### config.mk
export PLATFORM = asap7
export DESIGN_NAME = conv_window_ctrl
export DESIGN_NICKNAME = d
export VERILOG_FILES = /design/src/rtl/conv_window_ctrl.sv
export SDC_FILE = /design/constraint.sdc
export NUM_CORES = 1
export LEC_CHECK = 0
export BUFFER_PORTS_ARGS = -buffer_cell BUFx3_ASAP7_75t_R
export CAP_MARGIN = 20
export CELL_PAD_IN_SITES_DETAIL_PLACEMENT = 0
export CELL_PAD_IN_SITES_GLOBAL_PLACEMENT = 1
export CORE_UTILIZATION = 43
export CORNER = BC
export CTS_BUF_LIST = BUFx16f_ASAP7_75t_R
export DETAILED_ROUTE_END_ITERATION = 16
export MAX_ROUTING_LAYER = M5
export PLACE_DENSITY = 0.83
export SETUP_SLACK_MARGIN = 20.0
export SYNTH_ARGS = -nofsm -noshare
export SYNTH_HDL_FRONTEND = slang
export SYNTH_SLANG_ARGS = --single-unit
### constraint.sdc
# times in ps, capacitances in fF
create_clock -name clk -period 190 [get_ports clk]
set_clock_uncertainty 10 [all_clocks]
set_input_delay 19 -clock clk [delete_from_list [all_inputs] [get_ports clk]]
set_output_delay 19 -clock clk [all_outputs]
set_load 2 [all_outputs]
### src/rtl/conv_window_ctrl.sv
// conv_window_ctrl
// Sequencing controller for the 3x3 convolution line-buffer datapath.
// Accepts a raster-scan pixel stream (valid/ready), drives the shared shift
// enable of the line buffers, tracks row/column and flags every cycle on
// which a complete 3x3 window sits in the buffers.
//
// Ports:
//   clk, rst       clock, asynchronous active-high reset
//   start          begin a frame (only looked at in IDLE)
//   abort          synchronous frame abort, beats start and accept
//   in_vld/in_rdy  pixel handshake from the source
//   out_rdy        convolution engine can take a window
//   sr_we          line-buffer shift enable (same cycle as the accept)
//   win_vld        registered: full window present, centre win_row/win_col
//   frame_done     one-cycle pulse at end of frame
//   busy           controller not idle
module conv_window_ctrl #(
    parameter int IMG_W = 8,
    parameter int IMG_H = 8,
    parameter int CW    = $clog2(IMG_W),
    parameter int RW    = $clog2(IMG_H)
) (
    input  logic          clk,
    input  logic          rst,
    input  logic          start,
    input  logic          abort,
    input  logic          in_vld,
    output logic          in_rdy,
    input  logic          out_rdy,
    output logic          sr_we,
    output logic          win_vld,
    output logic [RW-1:0] win_row,
    output logic [CW-1:0] win_col,
    output logic          frame_done,
    output logic          busy
);

    typedef enum logic [1:0] {IDLE, RUN, DONE} state_t;

    state_t        state, state_nxt;
    logic [RW-1:0] row;
    logic [CW-1:0] col;
    logic          accept;
    logic          last_col;
    logic          last_px;
    logic          win_hit;

    assign last_col = (col == CW'(IMG_W - 1));
    assign last_px  = last_col && (row == RW'(IMG_H - 1));
    // Pixel (r,c) with r>=2, c>=2 completes the window centred at (r-1,c-1).
    assign win_hit  = (row >= RW'(2)) && (col >= CW'(2));

    always_comb begin
        state_nxt  = state;
        // abort masks the handshake so no pixel is shifted in on that edge.
        in_rdy     = (state == RUN) && out_rdy && !abort;
        accept     = in_vld && in_rdy;
        sr_we      = accept;
        frame_done = (state == DONE) && !abort;
        busy       = (state != IDLE);
        case (state)
            IDLE: if (start && !abort) state_nxt = RUN;
            RUN: begin
                if (abort)                  state_nxt = IDLE;
                else if (accept && last_px) state_nxt = DONE;
            end
            DONE:    state_nxt = IDLE;
            default: state_nxt = IDLE;
        endcase
    end

    always_ff @(posedge clk or posedge rst) begin
        if (rst) state <= IDLE;
        else     state <= state_nxt;
    end

    // Position counters: only move in RUN on an accept, zero everywhere else.
    always_ff @(posedge clk or posedge rst) begin
        if (rst) begin
            row <= '0;
            col <= '0;
        end else if (abort || state != RUN) begin
            row <= '0;
            col <= '0;
        end else if (accept) begin
            if (last_px) begin
                row <= '0;
                col <= '0;
            end else if (last_col) begin
                row <= row + RW'(1);
                col <= '0;
            end else begin
                col <= col + CW'(1);
            end
        end
    end

    // Window flag is a single-cycle pulse per qualifying accept; a stall
    // leaves it low rather than re-issuing the previous window.
    always_ff @(posedge clk or posedge rst) begin
        if (rst) begin
            win_vld <= 1'b0;
            win_row <= '0;
            win_col <= '0;
        end else if (abort) begin
            win_vld <= 1'b0;
        end else begin
            win_vld <= accept && win_hit;
            if (accept && win_hit) begin
                win_row <= row - RW'(1);
                win_col <= col - CW'(1);
            end
        end
    end

endmodule
==> metrics.sh, run 1 <==
HOLD_VIOL=0
GP_CONGESTION=0.531
POWER_LEAKAGE_uW=0.0100
CTS.REPORTEDPATHS.CLKPINSLEW_PS=7
YOSYS_REGISTER_BITS=15
ROWS=19
FINAL_COMMON_CELL='BUFx3'
FMAXACHIEVABLE_MHz=5780
DETAILED_PLACER_S_ENDING_HPWL_UM=169
CRITICAL_PATH.N_BUFFERS_INVERTERS=3
MIN_PERIOD_OVER_PERIOD_PCT=91.0
TIMING.MAX_CAP.VIOLATIONS=0
WORSTPATHARRIVAL_PS=144
VIA_COUNT_OF_THE_FIRST_GLOBAL_ROUTING_PASS=878
DRV_SLEW=0
POST_ROUTE_M2_WIRELENGTH_UM=78
SYN-INSTANCE-COUNT=82
DRT_ITER0_DRC=48
RUN_STATUS='completed'
GRT_SETUP_UNREPAIRED='yes'
CLOCK_PATH_BUFFERS=2
WORST-R2R-SETUP-SLACK_PS=21
FLOORPLAN.INITIALDENSITY_PCT=44.8
WORST_PATH_MOST_REPEATED_CELL='BUFx3'
N_ANTENNA_CELL=0
WORSTPATHMAXFANOUT=4
INTERNAL_POWER_uW=255
AREA_GROWTH_PCT=42.4
ROUTED_VIA_DENSITY=5.32
CRIT_FAMILY='buffers and inverters'
WORSTREG2REGSTART='col[2]$_DFFE_PP0P_'
P_SW_uW=86.9
DIEAREA_SQ_UM=53.2
P_SW_SHARE_PCT=25.4
CRIT_PATH_CELL_TRACE='BUFx3 -> OR4x2 -> INVx2 -> BUFx3'
CTS.SINK_COUNT=15
GRT_PASS1_WL_UM=403
ENDPOINT_KIND='output port'
REMAINING_GLOBAL_ROUTE_OVERFLOW=0
WORST_IR_DROP_VDD_mV=15.3
SYNTH.YOSYS.SEQ_AREA_SHARE_PCT=47.2
BOUNDARYPINS=17
FINAL-SETUP-VIOL-COUNT=0
WORSTSETUPPATHTYPE='reg -> out'
IO_BUFFER_COUNT=16
SEQPWRFRAC_PCT=22.6
FIN_AREA_SQ_UM=17.1
CTS_MAX_LEVEL=1
FIN_TNS_SETUP_PS=0
DIE_H_UM=7.29
FINAL_CORE_UTIL_PCT=63.8
CTS_TREE='built'
SYN_AVG_CELL_AREA_SQ_UM=0.147
PLACEMENT.CELL_AREA_SQ_UM=15.2
MIN_PATH_TYPE='in -> async'
ROUTED-WL-M3_UM=124
CHIP_WIDTH_UM=7.29
SYN_AREA_SQ_UM=12.0
ROUTED_WIRELENGTH_UM=229
DR.PASS1.ITERS=3
REMAINING_DESIGN_RULE_VIOLATION_COUNT=0
POSTLAYOUTSETUPSLACKWORST_PS=17.1
TOTAL_ROUTING_USAGE_REPORTED_BY_GLOBAL_ROUTING_PCT=7.96
CTS_INSERTED_BUFFERS=3
VIAS=883
YS.WARNINGS.COUNT=1
FIN_NETS=135
POWER_DENSITY_mW_PER_MM2=19900
M4ROUTEDLENGTH_UM=17
CRIT-REG2REG-CAPTURE='row[2]$_DFFE_PP0P_'
LIBRARY_CELL_CONTRIBUTING_THE_LARGEST_SINGLE_DELAY_ON_THE_CRITICAL_PATH='DFFASRHQNx1'
CRIT_PATH_START_KIND='flip-flop'
COREAREA_SQ_UM=26.9
DPL_WORST_SLACK_PS=9.15
LAYOUT_COMMON_CELLS='BUFx3 (32), DFFASRHQNx1 (15), TIEHIx1 (15)'
POST_ROUTE_CELLS_DRIVE_ABOVE_1_SHARE_PCT=41.4
ROOT_BUFFER='BUFx16f'
P_CLK_SHARE_PCT=57.2
SYNTH.DISTINCT_CELLS=26
R2R_CELLS=4
LAYOUT_MIN_CYCLE_TIME_PS=173
TIMING.MAX_SLEW.REL_SLACK_PCT=72.3
ANTENNA_VIOLATING_NETS_POST_ROUTE=0
INSERTION_DELAY_PS=27
P_COMB_SHARE_PCT=20.2
MAX_SLEW.WORST_PIN.SLEW_PS=88.6
GRT_START_MAX_NET_PINS=16
CRIT_REQUIRED_PS=161
CRITICAL_PATH_S_LARGEST_STAGE_DELAY_PS=41
ROUTEDWLPERCELL_UM=1.38
-- cells in the mapped netlist --
library cell | n | area share, %
AND2x2 | 2 | 1.5
AND2x4 | 1 | 1.2
AND3x1 | 7 | 5.1
AND5x2 | 1 | 2.4
AO21x1 | 7 | 5.1
AO32x1 | 2 | 1.9
AOI21x1 | 3 | 2.9
BUFx2 | 2 | 1.2
BUFx6f | 2 | 2.4
DFFASRHQNx1 | 15 | 47
INVx1 | 12 | 4.4
INVx2 | 1 | 0.48
NAND2x1 | 5 | 3.6
NAND2x2 | 1 | 1.2
NOR2x1 | 1 | 0.73
OA211x2 | 2 | 1.9
OA21x2 | 3 | 2.5
OAI21x1 | 2 | 1.9
OR2x2 | 1 | 0.73
OR3x1 | 2 | 1.5
OR3x2 | 1 | 0.85
OR4x1 | 3 | 2.5
OR5x1 | 1 | 0.97
TIEHIx1 | 1 | 0.36
XNOR2x2 | 2 | 2.7
XOR2x2 | 2 | 2.7
-- per-stage QoR --
step / instances / hold WS, ps / power [uW]
global placement: 151 / 30.2 / 136
floorplan: 96 / 14.5 / 116
finish: 166 / 0.609 / 342
detailed placement: 151 / 31.1 / 137
CTS: 163 / 1.96 / 339
global route: 166 / 3.22 / 352
-- flip-flops by register name, indices dropped and copies added (netlist names) --
register	count
col	3
win_col	3
state	2
win_row	3
win_vld	1
row	3
-- worst reg2reg max path, stage delays in order, from the launching register on --
cell and delay, ps:
DFFASRHQNx1 44, OR3x2 33, OR4x1 28, XOR2x2 26
AND2x4 14
-- power by group through the flow --
stage,combinational (uW),clock [uW],sequential [uW]
global route,71.8,203,77.4
CTS,64.8,196,77.2
global placement,56.7,0,79.5
floorplan,34.5,0,82.0
detailed placement,57.0,0,79.5
finish,69.0,195,77.2
-- routing by layer --
metal,share of wire [%],GRT usage [%],vias to the layer above
M2,34,11.5,485
M4,7.4,2.19,9
M3,54,13.5,38
M1,-,-,351
M7,0,-,-
M6,0,-,0
M5,3.5,2.41,0
-- how the worst max path moves through the flow --
stage          cells after the start                  from  slack, ps                  to
6_report                           4  state[0]$_DFFE_PP0P_         17               sr_we
5_1_grt                            4  state[0]$_DFFE_PP0P_         13               sr_we
4_1_cts                            4  state[0]$_DFFE_PP0P_         12               sr_we
3_5_place_dp                       4    col[1]$_DFFE_PP0P_          9  row[2]$_DFFE_PP0P_
3_3_place_gp                       4    col[1]$_DFFE_PP0P_         13  row[2]$_DFFE_PP0P_
2_1_floorplan                      5    col[0]$_DFFE_PP0P_         16  row[2]$_DFFE_PP0P_
-- cells by family after synthesis --
| group | after synthesis | share of synthesized area (%) |
|---|---|---|
| simple gates | 26 | 22.3 |
| compound gates | 19 | 16.3 |
| flops | 15 | 47.2 |
| other cells | 1 | 0.363 |
| buf+inv | 17 | 8.47 |
| xor+xnor | 4 | 5.33 |
-- what timing repair did --
item | 4_1_cts | 5_1_grt
hold buffers | 0 | 0
gates resized for setup | 1 | 0
pin swaps | 1 | 3
setup buffers | 8 | 3
endpoints found under the setup margin | 6 | 8
-- area by class of cell --
class | count | area (sq um)
fillers | 143 | 9.72
flip-flops and latches | 15 | 5.69
multi-input cells | 49 | 5.31
repair buffers | 32 | 2.80
well taps | 38 | 1.11
clock buffers | 3 | 0.962
tie cells | 15 | 0.656
inverters | 13 | 0.583
clock inverters | 1 | 0.0437
Power figures use the tool's default switching activity.
==> run 2: changes to the inputs <==
--- a/config.mk
+++ b/config.mk
@@ -9,10 +9,12 @@
 export CAP_MARGIN = 20
 export CELL_PAD_IN_SITES_DETAIL_PLACEMENT = 0
 export CELL_PAD_IN_SITES_GLOBAL_PLACEMENT = 1
+export CORE_ASPECT_RATIO = 1.25
 export CORE_UTILIZATION = 43
 export CORNER = BC
 export CTS_BUF_LIST = BUFx16f_ASAP7_75t_R
 export DETAILED_ROUTE_END_ITERATION = 16
+export GPL_ROUTABILITY_DRIVEN = 0
 export MAX_ROUTING_LAYER = M5
 export PLACE_DENSITY = 0.83
 export SETUP_SLACK_MARGIN = 20.0
==> run 2 against run 1 <==
  * Flip-flop and latch count stayed put
  * Sequential power up 3.4%
  * Die area grew 0.24%
  * Via count increased by 1.4%
  * Largest power group unchanged
  * Worst hold slack lost 0.71 ps
  * Sequential share of layout area grew 0.63 points
  * The flow now finishes with violations (negative hold slack)
  * Combinational power down 18%
  * Clock power hardly changed
  * Core utilization fell by 0.65 points
  * First-iteration DRC count fell by 58%
==> metrics.sh, run 2 (synthesis results as in run 1) <==
FINAL_COMMON_CELL='BUFx3'
GRT_START_MAX_NET_PINS=16
LAYOUT_MIN_CYCLE_TIME_PS=172
FMAXACHIEVABLE_MHz=5820
POST_LAYOUT_NONFILLER_INSTANCES=165
CRIT_REQUIRED_PS=194
ROWS=21
CHIP_WIDTH_UM=6.73
VIOLATIONS_IN_THE_FINAL_REPORTS='negative hold slack'
INSERTION_DELAY_PS=28
FLOORPLAN.INITIALDENSITY_PCT=45.2
CTS_TREE='built'
FIN_AREA_SQ_UM=16.8
HOLD_WS_PS=-0.103
AREA_GROWTH_PCT=39.7
WORSTPATHMAXFANOUT=6
R2R_CELLS=4
DRT_ITER0_DRC=20
CTS.SINK_COUNT=15
WORST_IR_DROP_VDD_mV=11.3
CRIT_PATH_START_KIND='flip-flop'
DRV_SLEW=0
BOUNDARYPINS=17
PLACEMENT.CELL_AREA_SQ_UM=15.2
DR.PASS1.ITERS=2
WORSTPATHARRIVAL_PS=176
FIN_NETS=130
TIMING.MAX_SLEW.REL_SLACK_PCT=71.1
ROUTED_WIRELENGTH_UM=219
LAYOUT_COMMON_CELLS='BUFx3 (27), DFFASRHQNx1 (15), TIEHIx1 (15)'
AREA.SEQUENTIAL_SQ_UM=5.69
DIEAREA_SQ_UM=53.3
ROUTED_VIA_DENSITY=5.42
DIE_H_UM=7.92
POST_ROUTE_CELLS_DRIVE_ABOVE_1_SHARE_PCT=39.0
TIMING.MAX_CAP.VIOLATIONS=0
TOTAL_ROUTING_USAGE_REPORTED_BY_GLOBAL_ROUTING_PCT=7.57
PLACE.DETAILED.INSTANCES=154
VIAS=895
COREAREA_SQ_UM=26.6
CLOCK_PATH_BUFFERS=2
GRT_SETUP_UNREPAIRED='yes'
WORSTSETUPPATHTYPE='reg -> reg'
REMAINING_DESIGN_RULE_VIOLATION_COUNT=0
MAX_SLEW.WORST_PIN.SLEW_PS=92.6
MULTIINPUTGATEAREA_SQ_UM=5.31
MIN_PERIOD_OVER_PERIOD_PCT=90.4
POSTLAYOUTSETUPSLACKWORST_PS=18.2
CTS.REPORTEDPATHS.CLKPINSLEW_PS=7
ROUTEDWLPERCELL_UM=1.33
ANTENNA_VIOLATING_NETS_POST_ROUTE=0
MIN_PATH_TYPE='in -> async'
CTS_INSERTED_BUFFERS=3
DETAILED_PLACER_S_ENDING_HPWL_UM=163
CTS_MAX_LEVEL=1
REMAINING_GLOBAL_ROUTE_OVERFLOW=0
POWER_LEAKAGE_uW=0.00940
ROOT_BUFFER='BUFx16f'
ENDPOINT_KIND='flip-flop'
POWER_DENSITY_mW_PER_MM2=19700
FINAL-SETUP-VIOL-COUNT=0
IO_BUFFER_COUNT=16
HOLD_VIOL=1
LAYOUT.FILLER_CELLS=151
FIN_TNS_SETUP_PS=0
RUN_STATUS='finished, violations left'
N_ANTENNA_CELL=0
VIA_COUNT_OF_THE_FIRST_GLOBAL_ROUTING_PASS=930
DPL_WORST_SLACK_PS=10.6
GRT_PASS1_WL_UM=379
run 2: layer usage:
metal	vias to the layer above	track usage, %	wire length [um]
M5	0	3.65	11
M1	341	-	-
M2	494	11.0	76
M7	-	-	0
M6	0	-	0
M4	10	1.56	19
M3	50	12.2	112
run 2: final cells by class:
cell class / count / area share (%)
clock inverter: 1 / 0.260
tap: 42 / 7.28
clock buffer: 3 / 5.72
tie: 15 / 3.90
multi-input combinational: 49 / 31.5
sequential: 15 / 33.8
timing repair buffer: 27 / 14.0
inverter: 13 / 3.47
run 2: worst max-delay path, stage by stage, from the launching register on:
cell and delay, ps:
DFFASRHQNx1 47, OR3x2 35, OR4x1 28, XOR2x2 25, AND2x4 13
run 2: worst paths after layout:
| path | start | end | slack (ps) |
|---|---|---|---|
| setup / recovery | col[2]$_DFFE_PP0P_ | row[2]$_DFFE_PP0P_ | 18 |
| hold / removal | rst | win_vld$_DFF_PP0_ | -0.1 |
| setup reg to reg | col[2]$_DFFE_PP0P_ | row[2]$_DFFE_PP0P_ | 18 |
| hold reg to reg | win_col[2]$_DFFE_PP0P_ | win_col[2]$_DFFE_PP0P_ | 37 |
| max in group asynchronous | rst | state[0]$_DFFE_PP0P_ | 153 |
| min in group clk | start | state[0]$_DFFE_PP0P_ | 15 |
run 2: per-stage QoR:
step           utilization [%]  power, uW  hold slack, ps
2_1_floorplan                -        116            14.5
4_1_cts                   62.5        333            1.02
3_3_place_gp              57.0        135            30.3
5_1_grt                   63.2        339            3.76
3_5_place_dp              57.0        135            30.4
6_report                  63.2        332          -0.103
run 2: what timing repair did:
action                     in CTS  in global routing
setup endpoints to repair       4                 10
pin swaps                       2                  3
gates resized for setup         1                  0
hold buffers                    0                  0
hold endpoints to repair        0                  0
setup buffers                   5                  2
run 2: power by group:
part	internal (uW)	total (uW)	switching [uW]	leakage (uW)
sequential	75.0	79.8	4.85	0.00152
clock	145	195	50.3	0.000995
combinational	27.0	56.4	29.4	0.00689
==> run 3: changes to the inputs <==
--- a/config.mk
+++ b/config.mk
@@ -5,7 +5,7 @@
 export SDC_FILE = /design/constraint.sdc
 export NUM_CORES = 1
 export LEC_CHECK = 0
-export BUFFER_PORTS_ARGS = -buffer_cell BUFx3_ASAP7_75t_R
+export BUFFER_PORTS_ARGS = -buffer_cell BUFx4_ASAP7_75t_R
 export CAP_MARGIN = 20
 export CELL_PAD_IN_SITES_DETAIL_PLACEMENT = 0
 export CELL_PAD_IN_SITES_GLOBAL_PLACEMENT = 1
==> run 3 against run 2 <==
  * The flow now finishes without violations
  * Critical endpoint is now row[1]$_DFFE_PP0P_
  * Critical path depth did not move
  * Largest power group unchanged
  * Fmax increased by 0.38%
  * Worst setup slack improved by 0.65 ps
==> metrics.sh, run 3 (synthesis results as in run 1) <==
WORSTREG2REGSTART='col[1]$_DFFE_PP0P_'
POST_ROUTE_CELLS_DRIVE_ABOVE_1_SHARE_PCT=40.2
FINAL-SETUP-VIOL-COUNT=0
FIN_NETS=134
PLACE.DETAILED.INSTANCES=154
CTS_MAX_LEVEL=1
MIN_PATH_TYPE='in -> async'
TIMING.MAX_SLEW.REL_SLACK_PCT=70.9
DIEAREA_SQ_UM=53.3
HOLD_VIOL=0
MAX_SLEW.WORST_PIN.SLEW_PS=93.1
ENDPOINT_KIND='flip-flop'
LAYOUT_MIN_CYCLE_TIME_PS=171
DR.PASS1.ITERS=3
CRIT-REG2REG-CAPTURE='row[1]$_DFFE_PP0P_'
PLACEMENT.CELL_AREA_SQ_UM=15.4
DRV_SLEW=0
GRT_SETUP_UNREPAIRED='yes'
COREAREA_SQ_UM=26.6
MULTIINPUTGATEAREA_SQ_UM=5.29
RUN_STATUS='completed'
FIN_TNS_SETUP_PS=0
FMAXACHIEVABLE_MHz=5840
CRIT_REQUIRED_PS=194
LAYOUT_COMMON_CELLS='DFFASRHQNx1 (15), TIEHIx1 (15), BUFx4 (15), BUFx3 (15), INVx1 (13)'
FIN_AREA_SQ_UM=17.4
IO_BUFFER_COUNT=16
REMAINING_GLOBAL_ROUTE_OVERFLOW=0
FINAL_CORE_UTIL_PCT=65.4
TOTAL_ROUTING_USAGE_REPORTED_BY_GLOBAL_ROUTING_PCT=7.90
REMAINING_DESIGN_RULE_VIOLATION_COUNT=0
LAYOUT.FILLER_CELLS=137
WORSTPATHMAXFANOUT=4
ROUTEDWLPERCELL_UM=1.35
AREA.SEQUENTIAL_SQ_UM=5.69
ROWS=21
WORST_IR_DROP_VDD_mV=10.2
MIN_PERIOD_OVER_PERIOD_PCT=90.1
ROUTED_VIA_DENSITY=5.25
CTS.REPORTEDPATHS.CLKPINSLEW_PS=7
DETAILED_PLACER_S_ENDING_HPWL_UM=160
WORSTPATHARRIVAL_PS=175
ANTENNA_VIOLATING_NETS_POST_ROUTE=0
GRT_START_MAX_NET_PINS=16
R2R_CELLS=4
POWER_LEAKAGE_uW=0.00997
WORSTSETUPPATHTYPE='reg -> reg'
ROOT_BUFFER='BUFx16f'
TIMING.MAX_CAP.VIOLATIONS=0
DRT_ITER0_DRC=17
WORST-R2R-SETUP-SLACK_PS=19
VIA_COUNT_OF_THE_FIRST_GLOBAL_ROUTING_PASS=863
DIE_H_UM=7.92
AREA_GROWTH_PCT=44.6
N_ANTENNA_CELL=0
CTS_TREE='built'
INSERTION_DELAY_PS=28
BOUNDARYPINS=17
CTS_INSERTED_BUFFERS=3
FLOORPLAN.INITIALDENSITY_PCT=45.2
VIAS=888
POST_LAYOUT_NONFILLER_INSTANCES=169
CLOCK_PATH_BUFFERS=2
POWER_DENSITY_mW_PER_MM2=19300
ROUTED_WIRELENGTH_UM=228
GRT_PASS1_WL_UM=391
CHIP_WIDTH_UM=6.73
CRIT_PATH_START_KIND='flip-flop'
CTS.SINK_COUNT=15
HOLD_WS_PS=6.79
==> run 3: changes by cell type in the layout (fill, tap and decap cells not counted) <==
cell    delta
BUFx4     +15
BUFx3     -12
BUFx4f     +1
OR4x1      +1
OR4x2      -1
==> run 3: critical path, stage by stage, from the launching register on <==
cell and delay (ps):
DFFASRHQNx1 50, OR3x2 32, OR3x1 25, XOR2x2 25, AND2x2 14
==> run 3: worst max-delay path by stage <==
stage                              start                 end  slack, ps  cells after the start
finish                col[1]$_DFFE_PP0P_  row[1]$_DFFE_PP0P_         19                      4
global route          col[1]$_DFFE_PP0P_  col[2]$_DFFE_PP0P_         16                      5
CTS                 state[1]$_DFFE_PP0P_               sr_we         17                      4
detailed placement    col[1]$_DFFE_PP0P_  row[2]$_DFFE_PP0P_         11                      4
global placement      col[1]$_DFFE_PP0P_  row[2]$_DFFE_PP0P_         13                      4
floorplan             col[0]$_DFFE_PP0P_  row[2]$_DFFE_PP0P_         16                      5
==> run 3: area by class of cell <==
| cell class | count | area share, % |
|---|---|---|
| tap | 42 | 7.04 |
| sequential | 15 | 32.7 |
| clock inverter | 1 | 0.251 |
| multi-input combinational | 49 | 30.4 |
| inverter | 13 | 3.35 |
| clock buffer | 3 | 5.53 |
| timing repair buffer | 31 | 17.0 |
| tie | 15 | 3.77 |
==> run 3: per-stage QoR <==
| step | total power, uW | worst slack, ps |
|---|---|---|
| 2_1_floorplan | 116 | 15.5 |
| 3_3_place_gp | 137 | 13.0 |
| 3_5_place_dp | 137 | 10.5 |
| 4_1_cts | 334 | 17.3 |
| 5_1_grt | 343 | 15.9 |
| 6_report | 336 | 18.8 |
==> run 3: what timing repair did <==
item                                   CTS  global route
gates resized for setup                  0             1
pin swaps                                2             3
endpoints found under the hold margin    0             0
setup endpoints to repair                4             5
setup buffers                            7             4
hold buffers                             0             0
==> run 3: metal layers <==
layer  global-route usage, %  routed length, um  vias up  share of wire [%]
M5                      3.07                  9        0                3.9
M4                      2.22                 19        9                8.3
M1                         -                  -      349                  -
M7                         -                  0        -                  0
M6                         -                  0        0                  0
M2                      10.5                 74      494                 32
M3                      13.6                125       36                 55
==> run 3: power breakdown <==
| part | switching [uW] | leakage [uW] | internal, uW | total [uW] |
|---|---|---|---|---|
| logic | 29.7 | 0.00746 | 30.6 | 60.2 |
| registers | 4.73 | 0.00152 | 75.0 | 79.7 |
| clock network | 51.0 | 0.000995 | 145 | 196 |
